===== src/rtl/uart_rcv_cfg.sv =====
// uart_rcv_cfg - configurable UART receiver (start, DATA_BITS data LSB first,
// optional even/odd parity, 1 or 2 stop bits).
//
// Ports:
//   clk        system clock
//   rst        synchronous active-high reset
//   RX         asynchronous serial input, idle high
//   clr_rx_rdy consumer pulse: clears rx_rdy, frame_err, parity_err, overrun
//   rx_rdy     a completed frame is held in rx_data
//   rx_data    last received word, LSB = first bit on the wire
//   frame_err  a stop bit of the held frame sampled low
//   parity_err parity mismatch on the held frame (0 when PARITY = 0)
//   overrun    a frame completed while rx_rdy was still high
//
// Build option: define UART_RCV_MAJORITY_EN to take every bit sample as the
// 2-of-3 majority of the last three synchronised RX values.
module uart_rcv_cfg #(
  parameter int CLK_PER_BAUD = 2604,
  parameter int DATA_BITS    = 8,
  parameter int PARITY       = 0,
  parameter int STOP_BITS    = 1
) (
  input  logic                 clk,
  input  logic                 rst,
  input  logic                 RX,
  input  logic                 clr_rx_rdy,
  output logic                 rx_rdy,
  output logic [DATA_BITS-1:0] rx_data,
  output logic                 frame_err,
  output logic                 parity_err,
  output logic                 overrun
);

  localparam int CW   = $clog2(CLK_PER_BAUD);
  localparam int BW   = $clog2(DATA_BITS + 1);
  localparam int HALF = CLK_PER_BAUD / 2;
  localparam logic [CW-1:0] HALF_TERM = CW'(HALF - 1);
  localparam logic [CW-1:0] FULL_TERM = CW'(CLK_PER_BAUD - 1);

  typedef enum logic [2:0] {S_IDLE, S_START, S_DATA, S_PARITY, S_STOP} state_t;

  state_t               state_reg, state_next;
  logic                 rx_meta_reg, rxs_reg, rxs_d1_reg;
  logic [CW-1:0]        baud_cnt_reg, baud_cnt_next;
  logic [BW-1:0]        bit_cnt_reg, bit_cnt_next;
  logic [1:0]           stop_cnt_reg, stop_cnt_next;
  logic [DATA_BITS-1:0] shift_reg, shift_next;
  logic                 par_bit_reg, par_bit_next;
  logic                 stop_ok_reg, stop_ok_next;
  logic                 rx_rdy_reg, rx_rdy_next;
  logic [DATA_BITS-1:0] rx_data_reg, rx_data_next;
  logic                 frame_err_reg, frame_err_next;
  logic                 parity_err_reg, parity_err_next;
  logic                 overrun_reg, overrun_next;
  logic                 sample_bit, baud_tick, fall, done, par_calc;

  // Two-flop synchroniser plus one extra delayed copy used for edge detect.
  always_ff @(posedge clk) begin
    if (rst) begin
      rx_meta_reg <= 1'b1;
      rxs_reg     <= 1'b1;
      rxs_d1_reg  <= 1'b1;
    end else begin
      rx_meta_reg <= RX;
      rxs_reg     <= rx_meta_reg;
      rxs_d1_reg  <= rxs_reg;
    end
  end

`ifdef UART_RCV_MAJORITY_EN
  logic rxs_d2_reg;
  always_ff @(posedge clk) begin
    if (rst) rxs_d2_reg <= 1'b1;
    else     rxs_d2_reg <= rxs_d1_reg;
  end
  // A single-clock spike on the line cannot outvote its two neighbours.
  assign sample_bit = (rxs_reg & rxs_d1_reg) | (rxs_reg & rxs_d2_reg) |
                      (rxs_d1_reg & rxs_d2_reg);
`else
  assign sample_bit = rxs_reg;
`endif

  assign fall      = rxs_d1_reg & ~rxs_reg;
  // START waits only half a bit so every later sample lands mid-bit.
  assign baud_tick = (state_reg == S_START) ? (baud_cnt_reg == HALF_TERM)
                                            : (baud_cnt_reg == FULL_TERM);
  assign par_calc  = ^{shift_reg, par_bit_reg};

  always_comb begin
    state_next    = state_reg;
    baud_cnt_next = baud_tick ? '0 : baud_cnt_reg + CW'(1);
    bit_cnt_next  = bit_cnt_reg;
    stop_cnt_next = stop_cnt_reg;
    shift_next    = shift_reg;
    par_bit_next  = par_bit_reg;
    stop_ok_next  = stop_ok_reg;
    done          = 1'b0;
    case (state_reg)
      S_IDLE: begin
        baud_cnt_next = '0;
        if (fall) begin
          bit_cnt_next  = '0;
          stop_cnt_next = '0;
          stop_ok_next  = 1'b1;
          state_next    = S_START;
        end
      end
      S_START: begin
        if (baud_tick) state_next = sample_bit ? S_IDLE : S_DATA;
      end
      S_DATA: begin
        if (baud_tick) begin
          shift_next   = {sample_bit, shift_reg[DATA_BITS-1:1]};
          bit_cnt_next = bit_cnt_reg + BW'(1);
          if (bit_cnt_reg == BW'(DATA_BITS - 1))
            state_next = (PARITY != 0) ? S_PARITY : S_STOP;
        end
      end
      S_PARITY: begin
        if (baud_tick) begin
          par_bit_next = sample_bit;
          state_next   = S_STOP;
        end
      end
      S_STOP: begin
        if (baud_tick) begin
          stop_ok_next  = stop_ok_reg & sample_bit;
          stop_cnt_next = stop_cnt_reg + 2'd1;
          // Finish at mid-stop so a directly following start edge is seen.
          if (stop_cnt_reg == 2'(STOP_BITS - 1)) begin
            done       = 1'b1;
            state_next = S_IDLE;
          end
        end
      end
      default: state_next = S_IDLE;
    endcase
  end

  // Consumer-visible result registers; a completing frame beats a clear.
  always_comb begin
    rx_rdy_next     = rx_rdy_reg;
    rx_data_next    = rx_data_reg;
    frame_err_next  = frame_err_reg;
    parity_err_next = parity_err_reg;
    overrun_next    = overrun_reg;
    if (done) begin
      rx_rdy_next     = 1'b1;
      rx_data_next    = shift_reg;
      frame_err_next  = ~stop_ok_next;
      parity_err_next = (PARITY != 0) && (par_calc != (PARITY == 2));
      if (clr_rx_rdy)      overrun_next = 1'b0;
      else if (rx_rdy_reg) overrun_next = 1'b1;
    end else if (clr_rx_rdy) begin
      rx_rdy_next     = 1'b0;
      frame_err_next  = 1'b0;
      parity_err_next = 1'b0;
      overrun_next    = 1'b0;
    end
  end

  always_ff @(posedge clk) begin
    if (rst) begin
      state_reg      <= S_IDLE;
      baud_cnt_reg   <= '0;
      bit_cnt_reg    <= '0;
      stop_cnt_reg   <= '0;
      shift_reg      <= '0;
      par_bit_reg    <= 1'b0;
      stop_ok_reg    <= 1'b0;
      rx_rdy_reg     <= 1'b0;
      rx_data_reg    <= '0;
      frame_err_reg  <= 1'b0;
      parity_err_reg <= 1'b0;
      overrun_reg    <= 1'b0;
    end else begin
      state_reg      <= state_next;
      baud_cnt_reg   <= baud_cnt_next;
      bit_cnt_reg    <= bit_cnt_next;
      stop_cnt_reg   <= stop_cnt_next;
      shift_reg      <= shift_next;
      par_bit_reg    <= par_bit_next;
      stop_ok_reg    <= stop_ok_next;
      rx_rdy_reg     <= rx_rdy_next;
      rx_data_reg    <= rx_data_next;
      frame_err_reg  <= frame_err_next;
      parity_err_reg <= parity_err_next;
      overrun_reg    <= overrun_next;
    end
  end

  assign rx_rdy     = rx_rdy_reg;
  assign rx_data    = rx_data_reg;
  assign frame_err  = frame_err_reg;
  assign parity_err = parity_err_reg;
  assign overrun    = overrun_reg;

endmodule


===== config.mk =====
export PLATFORM = asap7
export DESIGN_NAME = uart_rcv_cfg
export DESIGN_NICKNAME = d
export VERILOG_FILES = /design/src/rtl/uart_rcv_cfg.sv
export SDC_FILE = /design/constraint.sdc
export NUM_CORES = 1
export LEC_CHECK = 0
export BUFFER_PORTS_ARGS = -buffer_cell BUFx3_ASAP7_75t_R
export CORE_MARGIN = 2
export CORE_UTILIZATION = 35
export CORNER = BC
export CTS_BUF_LIST = BUFx8_ASAP7_75t_R
export DETAILED_ROUTE_END_ITERATION = 7
export PLACE_DENSITY = 0.53
export SLEW_MARGIN = 20
export SYNTH_ARGS = -nofsm -noshare
export SYNTH_HDL_FRONTEND = slang
export SYNTH_SLANG_ARGS = --single-unit

===== constraint.sdc =====
# times in ps, capacitances in fF
create_clock -name clk -period 201 [get_ports clk]
set_input_delay 40.2 -clock clk [delete_from_list [all_inputs] [get_ports clk]]
set_output_delay 40.2 -clock clk [all_outputs]
set_load 3 [all_outputs]

Yosys cells after proc, flatten, opt, wreduce, memory -nomap -nowiden
Index checks and enable logic that the tools add are counted.
- register bits after elaboration: 44
- bits in latches: 0
- RAM bits: 0
- bits in read-only memories: 0
- bits of input ports: 4
- output and inout bits: 12
- word-level logic and storage cells: 74
- memories: 0
- add/sub/neg operators: 3
- multiply operators: 0
- divide/modulo/power cells: 0
- $lt $le $gt $ge: 0
- eq/ne operators: 14
- shifts and indexed selects: 0
- multiplexer cells: 28
- bitwise logic cells: 4
- reduce and logical (&&, ||, !) cells: 12
- operators with widths (operator ; number):
    $mux 3 ; 7
    $pmux 3 s5 ; 1
    $ne 2x2->1 const B ; 7
    $add 12x1->12 const B ; 1
    $eq 12x11->1 const B ; 1
    $eq 12x12->1 const B ; 1
    $mux 1 ; 12
    $mux 4 ; 2
    $pmux 4 s2 ; 1
    $reduce_bool 2->1 ; 4
    $reduce_and 7->1 ; 1
    $eq 3x2->1 const B ; 2
    $mux 2 ; 3
    $reduce_and 3->1 ; 2
    $add 4x1->4 const B ; 1
    $eq 4x3->1 const B ; 1
    $pmux 2 s2 ; 1
    $reduce_and 2->1 ; 2
    $eq 3x1->1 const B ; 1
    $eq 3x3->1 const B ; 1
    $logic_not 3->1 ; 1
    $reduce_or 3->1 ; 1
    $add 2x1->2 const B ; 1
    $and 1x1->1 ; 2
    other kinds (3) ; 4

Longest topological paths before layout
Gate-level depths: netlist (run 1).
- depth in word-level cells: 6
- depth in mapped cells: 8

Least setup slack after synthesis (run 1)
No wires, ideal clock.
- path kind: register to register
- from: reg baud_cnt_reg[1]
- to: reg baud_cnt_reg[11]
- arrival time: 211.1 ps
- required time: 186.1 ps
- path slack: -25.0 ps
- cell stages (with the launch flop): 7
- cell sequence: DFFHQNx1 OR5x1 OR3x1 OR2x2 OR4x1 XOR2x2 AND2x4
- longest elaborated chain between the ends: 3
- elaborated cells between the ends (all ways): 5
- those cells by class: add/sub (1); eq/ne (2); mux (1); reduce/logical (1)
- RTL lines (element ; RTL line ; text):
    start, declared ; 44 ; logic [CW-1:0] baud_cnt_reg, baud_cnt_next;
    start signal, assigned ; 178 ; baud_cnt_reg <= baud_cnt_next;
    parallel branches: the longest is 3 deep, another holds $add 12x1->12 ; -- ;
Several ways; the timed one is not identified.
A chain may end at the register's enable or synchronous reset.

Worst setup path after layout (run 1)
- from: reg baud_cnt_reg[4]
- to: reg baud_cnt_reg[11]
The elaborated chain is that of the path after synthesis.

==> results of run 1 <==
-- logic make-up after synthesis --
logic type / count (synthesis)
compound gates: 45
xor+xnor: 2
buf+inv: 44
flops: 44
other cells: 1
simple gates: 100
-- path summary, 6_finish.rpt --
check | start | endpoint | slack [ps] | cells after the start
hold / removal | RX | rx_meta_reg$_SDFF_PP1_ | 16 | 2
setup reg to reg | baud_cnt_reg[4]$_SDFF_PP0_ | baud_cnt_reg[11]$_SDFF_PP0_ | 2 | 6
hold reg to reg | rx_meta_reg$_SDFF_PP1_ | rxs_reg$_SDFF_PP1_ | 32 | 1
setup / recovery | baud_cnt_reg[4]$_SDFF_PP0_ | baud_cnt_reg[11]$_SDFF_PP0_ | 2 | 6
-- cell usage after synthesis, types with 2 or more instances --
cell type and instances:
DFFHQNx1 44, INVx1 33, NAND2x1 25, AND3x1 19
OA211x2 17, NOR2x1 14, OA21x2 12, OR4x1 9
OR3x1 8, BUFx2 6, OR2x2 6, AND2x2 5
AND4x1 5, AOI21x1 5, AO21x1 4, AOI211x1 3
OAI21x1 3, OR5x1 3, AND2x4 2, BUFx6f 2
INVx2 2, XOR2x2 2
-- power by group --
group	switching [mW]	internal, mW	leakage, nW
sequential	0.00160	0.332	7.25
combinational	0.0128	0.00906	17.8
clock	0.110	0.117	0.826
total	0.125	0.458	25.9
-- final cells by class --
type / count / area [µm²] / share of cell area (%)
Sequential cell: 44 / 12.86 / 35.07
Inverter: 35 / 1.560 / 4.254
Tie cell: 1 / 0.04374 / 0.1193
Clock buffer: 5 / 0.8748 / 2.386
Multi-Input combinational cell: 148 / 15.27 / 41.63
Timing Repair Buffer: 45 / 3.995 / 10.89
Clock inverter: 3 / 0.1458 / 0.3976
Tap cell: 66 / 1.925 / 5.249
-- cells in the final DEF, fill, tap and decap left out, drive strengths merged --
| cell type | count |
|---|---|
| OAI21 | 3 |
| BUF | 50 |
| OA211 | 17 |
| AOI211 | 3 |
| AND3 | 20 |
| OR2 | 6 |
| AND2 | 8 |
| AOI21 | 5 |
| AO211 | 1 |
| NOR3 | 1 |
| NAND3 | 1 |
| AO21 | 4 |
| DFFHQN | 44 |
| OR3 | 9 |
| XOR2 | 2 |
| NOR2 | 14 |
| NAND2 | 25 |
| OR5 | 3 |
| OA21 | 12 |
| TIELO | 1 |
| AND4 | 5 |
| OR4 | 9 |
| INV | 38 |
-- stage by stage --
| step | worst slack, ps | instance area (µm²) | setup TNS [ps] | util [%] | hold slack, ps |
|---|---|---|---|---|---|
| 6_report | 2.123 | 36.67 | 0 | 44.57 | 16.11 |
| 5_1_grt | -4.628 | 36.67 | -13.90 | 44.57 | 15.37 |
| 4_1_cts | 2.166 | 36.57 | 0 | 44.44 | 15.61 |
| 3_5_place_dp | -2.199 | 35.55 | -11.20 | 43.20 | 31.19 |
| 3_3_place_gp | -0.8340 | 35.55 | -1.775 | 43.20 | 32.31 |
| 2_1_floorplan | -18.69 | 30.49 | -75.78 | - | 30.38 |
-- routing by layer --
metal,share of wire (%),up-vias,global-route usage [%]
M1,-,884,-
M2,46,1126,9.306
M3,45,73,6.733
M4,6.0,18,1.330
M5,2.6,0,1.270
M6,0,0,0
M7,0,-,0
==> impl_metrics.prom, run 1 <==
# TYPE chip_impl_metric gauge
chip_impl_info{name="run_status",value="complete, no violations"} 1
chip_impl_metric{name="finalCritPeriodShare",unit="%"} 98.94
chip_impl_metric{name="synth-adder-area-share",unit="%"} 0
chip_impl_info{name="leading_post_synthesis_cells_by_cell_area",value="DFFHQNx1 (42%), NAND2x1 (7.2%), OA211x2 (6.6%)"} 1
chip_impl_metric{name="maxSlewHeadroom",unit="%"} 83.88
chip_impl_metric{name="routedLengthm2",unit="µm"} 252
chip_impl_metric{name="crit_fanout",unit=""} 4
chip_impl_metric{name="max_ffs_per_register",unit=""} 12
chip_impl_metric{name="critical_path_required",unit="ps"} 231
chip_impl_metric{name="post_synthesis_sequential_area_ratio",unit="%"} 42.41
chip_impl_metric{name="worstSkewPairLatency",unit="ps"} 37
chip_impl_metric{name="drt_pre_antenna_iters",unit=""} 2
chip_impl_metric{name="antenna-diode-count",unit=""} 0
chip_impl_metric{name="core",unit="µm²"} 82.27
chip_impl_metric{name="synth_cells",unit=""} 236
chip_impl_metric{name="dieArea",unit="µm²"} 176.8
chip_impl_metric{name="global_route.overflow_total",unit=""} 0
chip_impl_metric{name="die_x",unit="µm"} 13.30
chip_impl_info{name="cts_root_buf",value="BUFx8"} 1
chip_impl_metric{name="place.detailed.hpwl",unit="µm"} 413
chip_impl_info{name="tritoncts",value="done"} 1
chip_impl_metric{name="fin_skew",unit="ps"} 1.931
chip_impl_info{name="rsz0062_at_grt",value="true"} 1
chip_impl_metric{name="ctsHoldBuffers",unit=""} 0
chip_impl_info{name="worstPathCellList",value="OR5x1 -> OR3x1 -> OR2x2 -> OR4x1 -> XOR2x2 -> AND2x4"} 1
chip_impl_metric{name="drt-vias-per-instance",unit=""} 6.055
chip_impl_metric{name="path_buf_inv",unit=""} 0
chip_impl_metric{name="initialDrtViolationCount",unit=""} 91
chip_impl_metric{name="postSynthAreaPerCell",unit="µm²"} 0.1282
chip_impl_metric{name="synth.lib_cells_used.distinct",unit=""} 29
chip_impl_metric{name="wl_per_cell",unit="µm"} 1.576
chip_impl_metric{name="synth.yosys.warnings",unit=""} 1
chip_impl_metric{name="grt.total_usage",unit="%"} 3.804
chip_impl_info{name="timing.critical_path.max_delay_family",value="simple AND/OR/NAND/NOR gates"} 1
chip_impl_metric{name="gp_weighted_congestion",unit=""} 0.5508
chip_impl_metric{name="grt_pass1_vias",unit=""} 1883
chip_impl_info{name="critPathCaptureType",value="flop"} 1
chip_impl_metric{name="synth_compound_gate_area_share",unit="%"} 17.35
chip_impl_metric{name="die_height",unit="µm"} 13.30
chip_impl_metric{name="postSynthRegisterBits",unit=""} 44
chip_impl_metric{name="worst-endpoint-arrival",unit="ps"} 229
chip_impl_metric{name="cts_htree_levels",unit=""} 2
chip_impl_metric{name="layout_overhead_on_the_synthesized_area",unit="%"} 21.21
chip_impl_metric{name="wl_m3",unit="µm"} 247
chip_impl_metric{name="post_synth_arst_share",unit="%"} 0
chip_impl_metric{name="clkSinkCount",unit=""} 44
chip_impl_metric{name="cts_buffer_depth",unit=""} 2
chip_impl_metric{name="post-synth-top-area-fraction",unit="%"} 42.41
chip_impl_metric{name="timing_max_transition_violations_final",unit=""} 0
chip_impl_metric{name="std_cell_rows",unit=""} 33
chip_impl_metric{name="layout_min_cycle_time",unit="ps"} 198.9
chip_impl_metric{name="layoutNonFillerInstCount",unit=""} 347
chip_impl_info{name="critPathLaunchType",value="flop"} 1
chip_impl_metric{name="power_per_cell_area",unit="nW/µm²"} 15900
chip_impl_metric{name="fmax",unit="MHz"} 5028
chip_impl_metric{name="cts_made_buffers",unit=""} 5
chip_impl_metric{name="post-place-cells",unit=""} 338
chip_impl_metric{name="cts_post_setup_buffers_inserted",unit=""} 0
chip_impl_metric{name="yosys.area_share.xor_xnor",unit="%"} 1.060
chip_impl_metric{name="synth.net_count",unit=""} 240
chip_impl_metric{name="floorplan.initialDensity",unit="%"} 36.77
chip_impl_metric{name="post_cts.resized_instances",unit=""} 0
chip_impl_info{name="crit_slowest_cell",value="DFFHQNx1"} 1
chip_impl_metric{name="detail-route-antenna-nets",unit=""} 0
chip_impl_metric{name="nFillCells",unit=""} 462
chip_impl_metric{name="place.port_buffers",unit=""} 14
chip_impl_metric{name="p_leak",unit="nW"} 25.88
chip_impl_info{name="critical_path_class",value="reg2reg"} 1
chip_impl_metric{name="drc",unit=""} 0
chip_impl_metric{name="final_layout_size_suffix_gt1_share",unit="%"} 38.43
chip_impl_metric{name="floorplan.io_pins",unit=""} 16
chip_impl_metric{name="hold_violations",unit=""} 0
chip_impl_metric{name="cts.reportedPaths.clkPinSlew",unit="ps"} 13
chip_impl_metric{name="synth_simple_gate_area_share",unit="%"} 31.18
chip_impl_info{name="synthFlopType",value="DFFHQNx1"} 1
chip_impl_metric{name="wl_m4",unit="µm"} 33
chip_impl_info{name="combinational_family_with_the_most_area_after_synthesis",value="simple AND/OR/NAND/NOR gates"} 1
chip_impl_metric{name="synthesis.area",unit="µm²"} 30.25
chip_impl_metric{name="tightest_slew",unit="ps"} 51.57
chip_impl_metric{name="grt_pass1_wl",unit="µm"} 894
chip_impl_metric{name="drt_wl_total",unit="µm"} 547
chip_impl_metric{name="power.total",unit="mW"} 0.5831
chip_impl_metric{name="num-nets-final",unit=""} 284
chip_impl_metric{name="routed-via-count",unit=""} 2101
chip_impl_info{name="hold_path.class",value="in2reg"} 1
chip_impl_metric{name="max_cap_viol_count",unit=""} 0
chip_impl_metric{name="ir_worst_vdd",unit="mV"} 4.617
chip_impl_metric{name="setup_viol",unit=""} 0
chip_impl_metric{name="grt_max_degree",unit=""} 19
chip_impl_metric{name="worst_path_largest_cell_delay",unit="ps"} 43
chip_impl_info{name="yosysTopAreaCell",value="DFFHQNx1"} 1
Power figures use the tool's default switching activity.
==> run 2, diff against run 1 <==
--- a/config.mk
+++ b/config.mk
@@ -6,12 +6,13 @@
 export NUM_CORES = 1
 export LEC_CHECK = 0
 export BUFFER_PORTS_ARGS = -buffer_cell BUFx3_ASAP7_75t_R
-export CORE_MARGIN = 2
+export CORE_MARGIN = 1
 export CORE_UTILIZATION = 35
 export CORNER = BC
 export CTS_BUF_LIST = BUFx8_ASAP7_75t_R
 export DETAILED_ROUTE_END_ITERATION = 7
 export PLACE_DENSITY = 0.53
+export REMOVE_ABC_BUFFERS = 1
 export SLEW_MARGIN = 20
 export SYNTH_ARGS = -nofsm -noshare
 export SYNTH_HDL_FRONTEND = slang
==> run 2 against run 1 <==
Net effect: wire length down 3.5%; combinational power about the same; register-to-register slack about the same; critical path type unchanged.
==> impl_metrics.prom, run 2 (same netlist as run 1, synthesis figures left out) <==
# TYPE chip_impl_metric gauge
chip_impl_metric{name="cts_made_buffers",unit=""} 5
chip_impl_info{name="most-common-layout-cells",value="BUFx3 (49), DFFHQNx1 (44), INVx1 (32)"} 1
chip_impl_metric{name="layout_min_cycle_time",unit="ps"} 198.4
chip_impl_metric{name="sw_frac_of_total",unit="%"} 22.02
chip_impl_metric{name="max_cap_viol_count",unit=""} 0
chip_impl_metric{name="floorplan.initialDensity",unit="%"} 35.69
chip_impl_info{name="min_delay_worst_endpoint",value="rx_meta_reg$_SDFF_PP1_"} 1
chip_impl_info{name="critPathLaunchType",value="flop"} 1
chip_impl_metric{name="layoutNonFillerInstCount",unit=""} 356
chip_impl_metric{name="worst_path_largest_cell_delay",unit="ps"} 43
chip_impl_metric{name="final_layout_size_suffix_gt1_share",unit="%"} 39.24
chip_impl_metric{name="seq_pwr_share",unit="%"} 53.9
chip_impl_metric{name="setup_viol",unit=""} 0
chip_impl_metric{name="post-place-cells",unit=""} 340
chip_impl_metric{name="finalCritPeriodShare",unit="%"} 98.69
chip_impl_metric{name="drc",unit=""} 0
chip_impl_metric{name="fmax",unit="MHz"} 5041
chip_impl_metric{name="cts.reportedPaths.clkPinSlew",unit="ps"} 13
chip_impl_info{name="hold_path.class",value="in2reg"} 1
chip_impl_metric{name="power_per_cell_area",unit="nW/µm²"} 16490
chip_impl_info{name="timing.hold.worst.start",value="RX"} 1
chip_impl_info{name="critPathCaptureType",value="flop"} 1
chip_impl_metric{name="antenna-diode-count",unit=""} 0
chip_impl_metric{name="routed-via-count",unit=""} 2064
chip_impl_metric{name="crit_fanout",unit=""} 5
chip_impl_metric{name="max_ffs_per_register",unit=""} 12
chip_impl_info{name="critPathMostFrequentCell",value="OR4x1"} 1
chip_impl_metric{name="grt_pass1_vias",unit=""} 1960
chip_impl_metric{name="power_report.internal_total",unit="mW"} 0.4828
chip_impl_metric{name="power.total",unit="mW"} 0.6192
chip_impl_metric{name="fin_skew",unit="ps"} 1.867
chip_impl_metric{name="dieArea",unit="µm²"} 127.6
chip_impl_metric{name="grt_pass1_wl",unit="µm"} 867
chip_impl_metric{name="nFillCells",unit=""} 460
chip_impl_info{name="rsz0062_at_grt",value="true"} 1
chip_impl_metric{name="p_leak",unit="nW"} 27.30
chip_impl_metric{name="finish.utilization",unit="%"} 44.31
chip_impl_info{name="final_common_cell",value="BUFx3"} 1
chip_impl_metric{name="path_buf_inv",unit=""} 1
chip_impl_info{name="crit-reg2reg-capture",value="rx_data[6]$_SDFFE_PP0P_"} 1
chip_impl_metric{name="die_x",unit="µm"} 11.30
chip_impl_info{name="cts_root_buf",value="BUFx8"} 1
chip_impl_metric{name="grt_max_degree",unit=""} 18
chip_impl_metric{name="num-nets-final",unit=""} 291
chip_impl_metric{name="core",unit="µm²"} 84.77
chip_impl_metric{name="cts_htree_levels",unit=""} 2
chip_impl_metric{name="worstSkewPairLatency",unit="ps"} 37
chip_impl_metric{name="gp_weighted_congestion",unit=""} 0.5326
chip_impl_info{name="timing.critical_path.max_delay_family",value="simple AND/OR/NAND/NOR gates"} 1
chip_impl_metric{name="net-switching-power",unit="mW"} 0.1364
chip_impl_metric{name="worst-r2r-setup-slack",unit="ps"} 3
chip_impl_info{name="critical_path_class",value="reg2reg"} 1
chip_impl_metric{name="hold_violations",unit=""} 0
chip_impl_info{name="crit-reg2reg-launch",value="baud_cnt_reg[3]$_SDFF_PP0_"} 1
chip_impl_metric{name="clock_power_share",unit="%"} 42.5
chip_impl_metric{name="pwr-share-comb",unit="%"} 3.6
chip_impl_metric{name="floorplan.io_pins",unit=""} 16
chip_impl_metric{name="cts_buffer_depth",unit=""} 2
chip_impl_info{name="run_status",value="complete, no violations"} 1
chip_impl_metric{name="ir_worst_vdd",unit="mV"} 4.931
chip_impl_metric{name="die_height",unit="µm"} 11.30
chip_impl_metric{name="timing_max_transition_violations_final",unit=""} 0
chip_impl_metric{name="initialDrtViolationCount",unit=""} 24
chip_impl_metric{name="min_path_cells",unit=""} 2
chip_impl_metric{name="std_cell_rows",unit=""} 34
chip_impl_metric{name="maxSlewHeadroom",unit="%"} 83.18
chip_impl_metric{name="layout_overhead_on_the_synthesized_area",unit="%"} 24.15
chip_impl_metric{name="clkSinkCount",unit=""} 44
chip_impl_info{name="crit_slowest_cell",value="DFFHQNx1"} 1
chip_impl_metric{name="drt_pre_antenna_iters",unit=""} 3
chip_impl_metric{name="tightest_slew",unit="ps"} 53.82
chip_impl_metric{name="detail-route-antenna-nets",unit=""} 0
chip_impl_info{name="worstPathCellList",value="INVx1 -> OR4x1 -> OR5x1 -> AND2x4 -> OR4x1 -> OA211x2"} 1
chip_impl_metric{name="drt-vias-per-instance",unit=""} 5.798
chip_impl_metric{name="global_route.overflow_total",unit=""} 0
chip_impl_metric{name="wl_per_cell",unit="µm"} 1.483
chip_impl_metric{name="critical_path_required",unit="ps"} 237
chip_impl_metric{name="drt_wl_total",unit="µm"} 528
chip_impl_metric{name="worst-endpoint-arrival",unit="ps"} 235
chip_impl_metric{name="grt.total_usage",unit="%"} 5.327
chip_impl_metric{name="place.detailed.hpwl",unit="µm"} 379.1
chip_impl_info{name="tritoncts",value="done"} 1
chip_impl_metric{name="rr_worst_depth",unit=""} 6
chip_impl_metric{name="place.port_buffers",unit=""} 14
-- run 2: cell count changes in the layout (fill, tap and decap cells not counted), sizes merged --
cell	previous run	this run
BUF	50	58
INV	38	37
-- run 2: final cells by class --
type                       count  area, µm²  share of cell area, %
clock buffer                   6      1.050                  2.795
clock inverter                 2     0.1750                 0.4658
inverter                      35      1.575                  4.193
multi-input combinational    148      15.18                  40.41
sequential                    44      12.83                  34.16
tap                           68      1.983                  5.280
tie                            1    0.04374                 0.1165
timing repair buffer          52      4.724                  12.58
-- run 2: worst max-delay path by stage --
stage / from / endpoint / slack [ps] / cells past startpoint
after global routing: baud_cnt_reg[1]$_SDFF_PP0_ / frame_err$_SDFFE_PP0P_ / -3 / 8
final: baud_cnt_reg[3]$_SDFF_PP0_ / rx_data[6]$_SDFFE_PP0P_ / 3 / 6
after CTS: baud_cnt_reg[3]$_SDFF_PP0_ / rx_data[2]$_SDFFE_PP0P_ / 0.6 / 6
after detailed placement: baud_cnt_reg[3]$_SDFF_PP0_ / baud_cnt_reg[11]$_SDFF_PP0_ / -16 / 6
after floorplan: baud_cnt_reg[0]$_SDFF_PP0_ / baud_cnt_reg[11]$_SDFF_PP0_ / -26 / 6
after global placement: baud_cnt_reg[3]$_SDFF_PP0_ / baud_cnt_reg[11]$_SDFF_PP0_ / -15 / 6
-- run 2: stage by stage --
stage / setup TNS, ps / worst slack (ps) / cell area (µm²) / hold slack (ps)
after global placement: -64.41 / -14.52 / 35.47 / 30.67
after detailed placement: -68.83 / -16.11 / 35.47 / 30.67
final: 0 / 2.627 / 37.56 / 15.53
after global routing: -12.31 / -2.767 / 37.56 / 14.43
after floorplan: -328.3 / -26.30 / 29.44 / 30.38
after CTS: 0 / 0.5629 / 37.27 / 14.79
-- run 2: power by group through the flow --
stage / sequential [mW] / clock, mW / combinational, mW
2_1_floorplan: 0.345 / 0 / 0.0125
3_3_place_gp: 0.345 / 0 / 0.0224
3_5_place_dp: 0.345 / 0 / 0.0222
4_1_cts: 0.334 / 0.268 / 0.0224
5_1_grt: 0.334 / 0.276 / 0.0234
6_report: 0.334 / 0.263 / 0.0222
-- run 2: worst register-to-register path: stages (launching register included) --
cell	delay (ps)
DFFHQNx1	43
INVx1	11
OR4x1	28
OR5x1	42
AND2x4	21
OR4x1	28
OA211x2	26
-- run 2: per-layer routing --
layer	global-route usage, %	share of wire [%]	routed length [µm]	vias up
M7	0	0	0	-
M6	0	0	0	0
M5	1.575	1.9	10	0
M4	1.776	4.7	25	10
M3	10.48	48	251	41
M2	12.17	45	240	1115
M1	-	-	-	898
-- run 2: what timing repair did --
item	in CTS	in global routing
pin swaps	7	15
setup buffers	4	3
resized for setup	4	2
cloned	1	0
endpoints found under the setup margin	9	22
hold buffers	0	0
==> run 3, diff against run 2 <==
--- a/config.mk
+++ b/config.mk
@@ -11,8 +11,9 @@
 export CORNER = BC
 export CTS_BUF_LIST = BUFx8_ASAP7_75t_R
 export DETAILED_ROUTE_END_ITERATION = 7
-export PLACE_DENSITY = 0.53
+export PLACE_DENSITY = 0.63
 export REMOVE_ABC_BUFFERS = 1
+export SETUP_SLACK_MARGIN = 20.0
 export SLEW_MARGIN = 20
 export SYNTH_ARGS = -nofsm -noshare
 export SYNTH_HDL_FRONTEND = slang
==> run 3 against run 2 <==
Net effect: global-route usage about the same; sequential cell count stayed put; clock-buffer cell count unchanged; hold slack better by 0.75 ps; wire length rose by 0.19%; first-iteration DRC count increased by 67%; register-to-register slack lost 2 ps; critical endpoint is now baud_cnt_reg[11]$_SDFF_PP0_; largest cell class unchanged; largest power group unchanged; highest routed layer unchanged.
==> impl_metrics.prom, run 3 (same netlist as run 1, synthesis figures left out) <==
# TYPE chip_impl_metric gauge
chip_impl_metric{name="std_cell_rows",unit=""} 34
chip_impl_metric{name="grt.total_usage",unit="%"} 5.289
chip_impl_metric{name="tightest_slew",unit="ps"} 52.61
chip_impl_metric{name="grt_pass1_wl",unit="µm"} 870
chip_impl_metric{name="grt_max_degree",unit=""} 18
chip_impl_info{name="final_common_cell",value="BUFx3"} 1
chip_impl_metric{name="dieArea",unit="µm²"} 127.6
chip_impl_metric{name="cts_buffer_depth",unit=""} 2
chip_impl_metric{name="drt_pre_antenna_iters",unit=""} 4
chip_impl_metric{name="max_ffs_per_register",unit=""} 12
chip_impl_metric{name="worstSkewPairLatency",unit="ps"} 37
chip_impl_info{name="startpoint_of_the_worst_setup_timing_path",value="baud_cnt_reg[4]$_SDFF_PP0_"} 1
chip_impl_metric{name="p_leak",unit="nW"} 28.46
chip_impl_metric{name="fmax",unit="MHz"} 4982
chip_impl_metric{name="post-place-cells",unit=""} 340
chip_impl_metric{name="power.total",unit="mW"} 0.6205
chip_impl_metric{name="global_route.overflow_total",unit=""} 0
chip_impl_metric{name="initialDrtViolationCount",unit=""} 40
chip_impl_metric{name="routed-via-count",unit=""} 2137
chip_impl_metric{name="grt.m3_usage",unit="%"} 10.75
chip_impl_metric{name="place.port_buffers",unit=""} 14
chip_impl_metric{name="finish.utilization",unit="%"} 45.24
chip_impl_metric{name="place.detailed.hpwl",unit="µm"} 365
chip_impl_metric{name="power_per_cell_area",unit="nW/µm²"} 16180
chip_impl_metric{name="drt-vias-per-instance",unit=""} 5.903
chip_impl_metric{name="final_layout_size_suffix_gt1_share",unit="%"} 42.18
chip_impl_metric{name="fin_skew",unit="ps"} 2.262
chip_impl_metric{name="cts_htree_levels",unit=""} 2
chip_impl_info{name="rsz0062_at_grt",value="true"} 1
chip_impl_metric{name="use_m4",unit="%"} 1.776
chip_impl_metric{name="worst-endpoint-arrival",unit="ps"} 234
chip_impl_metric{name="antenna-diode-count",unit=""} 0
chip_impl_info{name="timing.critical_path.max_delay_family",value="simple AND/OR/NAND/NOR gates"} 1
chip_impl_metric{name="cts_made_buffers",unit=""} 5
chip_impl_info{name="tritoncts",value="done"} 1
chip_impl_metric{name="hold_ws",unit="ps"} 16.28
chip_impl_metric{name="detail-route-antenna-nets",unit=""} 0
chip_impl_info{name="critPathLaunchType",value="flop"} 1
chip_impl_metric{name="drt_wl_total",unit="µm"} 529
chip_impl_info{name="critical_path_class",value="reg2reg"} 1
chip_impl_metric{name="die_height",unit="µm"} 11.30
chip_impl_info{name="worstPathCellList",value="BUFx3 -> OR4x1 -> OR5x1 -> AND2x2 -> AND3x1 -> BUFx6f -> AND2x4"} 1
chip_impl_metric{name="hold_violations",unit=""} 0
chip_impl_metric{name="path_buf_inv",unit=""} 2
chip_impl_metric{name="num-nets-final",unit=""} 297
chip_impl_metric{name="clkSinkCount",unit=""} 44
chip_impl_metric{name="die_x",unit="µm"} 11.30
chip_impl_metric{name="layout_overhead_on_the_synthesized_area",unit="%"} 26.75
chip_impl_info{name="timing.hold.worst.start",value="RX"} 1
chip_impl_metric{name="wl_per_cell",unit="µm"} 1.461
chip_impl_metric{name="worst_path_largest_cell_delay",unit="ps"} 41
chip_impl_metric{name="grt_pass1_vias",unit=""} 2045
chip_impl_metric{name="layoutNonFillerInstCount",unit=""} 362
chip_impl_info{name="crit_slowest_cell",value="DFFHQNx1"} 1
chip_impl_info{name="crit-reg2reg-launch",value="baud_cnt_reg[4]$_SDFF_PP0_"} 1
chip_impl_metric{name="core",unit="µm²"} 84.77
chip_impl_metric{name="preCtsSetupSlack",unit="ps"} -7.791
chip_impl_metric{name="timing_max_transition_violations_final",unit=""} 0
chip_impl_metric{name="grtUsagem2",unit="%"} 11.63
chip_impl_metric{name="nFillCells",unit=""} 445
chip_impl_metric{name="cts.reportedPaths.clkPinSlew",unit="ps"} 13
chip_impl_info{name="critPathCaptureType",value="flop"} 1
chip_impl_metric{name="layout_min_cycle_time",unit="ps"} 200.7
chip_impl_info{name="grt_most_used_layer",value="M2"} 1
chip_impl_metric{name="setup_viol",unit=""} 0
chip_impl_info{name="hold_path.class",value="in2reg"} 1
chip_impl_info{name="cts_root_buf",value="BUFx8"} 1
chip_impl_metric{name="worst_slack",unit="ps"} 0.2804
chip_impl_metric{name="drc",unit=""} 0
chip_impl_metric{name="finalCritPeriodShare",unit="%"} 99.86
chip_impl_metric{name="maxSlewHeadroom",unit="%"} 83.56
chip_impl_metric{name="ir_worst_vdd",unit="mV"} 4.781
chip_impl_metric{name="worst-r2r-setup-slack",unit="ps"} 0.3
chip_impl_metric{name="floorplan.initialDensity",unit="%"} 35.69
chip_impl_metric{name="crit_fanout",unit=""} 12
chip_impl_info{name="most-common-layout-cells",value="BUFx3 (54), DFFHQNx1 (44), INVx1 (33)"} 1
chip_impl_metric{name="floorplan.io_pins",unit=""} 16
chip_impl_metric{name="critical_path_required",unit="ps"} 234
chip_impl_metric{name="gp_weighted_congestion",unit=""} 0.5291
chip_impl_info{name="run_status",value="complete, no violations"} 1
chip_impl_metric{name="ctsHoldBuffers",unit=""} 0
chip_impl_metric{name="max_cap_viol_count",unit=""} 0
==> run 3: cell types whose count changed in the layout (fill, tap and decap cells not counted), moves of 2 or more <==
cell,before,now
NAND2x1,25,22
NAND2x2,0,3
BUFx3,49,54
INVx4,2,0
==> run 3: layout make-up <==
| cell class | instances | area (µm²) | area share (%) |
|---|---|---|---|
| well taps | 68 | 1.983 | 5.171 |
| inverters | 35 | 1.560 | 4.068 |
| clock buffers | 6 | 1.050 | 2.738 |
| flip-flops and latches | 44 | 12.83 | 33.46 |
| multi-input cells | 148 | 15.47 | 40.34 |
| clock inverters | 2 | 0.1750 | 0.4563 |
| repair buffers | 58 | 5.234 | 13.65 |
| tie cells | 1 | 0.04374 | 0.1141 |
==> run 3: power by group <==
group / internal [mW] / switching (mW) / total, mW
Sequential: 0.332 / 0.00159 / 0.334
Combinational: 0.0104 / 0.0131 / 0.0234
Clock: 0.142 / 0.122 / 0.263
==> run 3: per-stage QoR <==
stage / cell area [µm²] / setup TNS, ps
finish: 38.35 / 0
detailed placement: 35.47 / -31.05
global placement: 35.47 / -27.09
global route: 38.35 / -0.9257
CTS: 37.79 / 0
floorplan: 29.44 / -328.3
==> run 3: timing repair <==
| item | in CTS | in global routing |
|---|---|---|
| setup buffers | 10 | 2 |
| resized for setup | 4 | 7 |
| gates cloned | 1 | 1 |
| pin swaps | 19 | 15 |
| setup endpoints to repair | 33 | 41 |
==> run 3: layer usage <==
layer / up-vias / part of all wire [%] / wire length [µm]
M1: 910 / - / -
M7: - / 0 / 0
M3: 81 / 49 / 259
M5: 0 / 2.1 / 11
M6: 0 / 0 / 0
M2: 1134 / 42 / 224
M4: 12 / 6.2 / 33
==> run 3: path summary, 6_finish.rpt <==
check / endpoint / depth (start not counted)
max: baud_cnt_reg[11]$_SDFF_PP0_ / 7
min: rx_meta_reg$_SDFF_PP1_ / 2
max reg2reg: baud_cnt_reg[11]$_SDFF_PP0_ / 7
min reg2reg: rxs_reg$_SDFF_PP1_ / 1
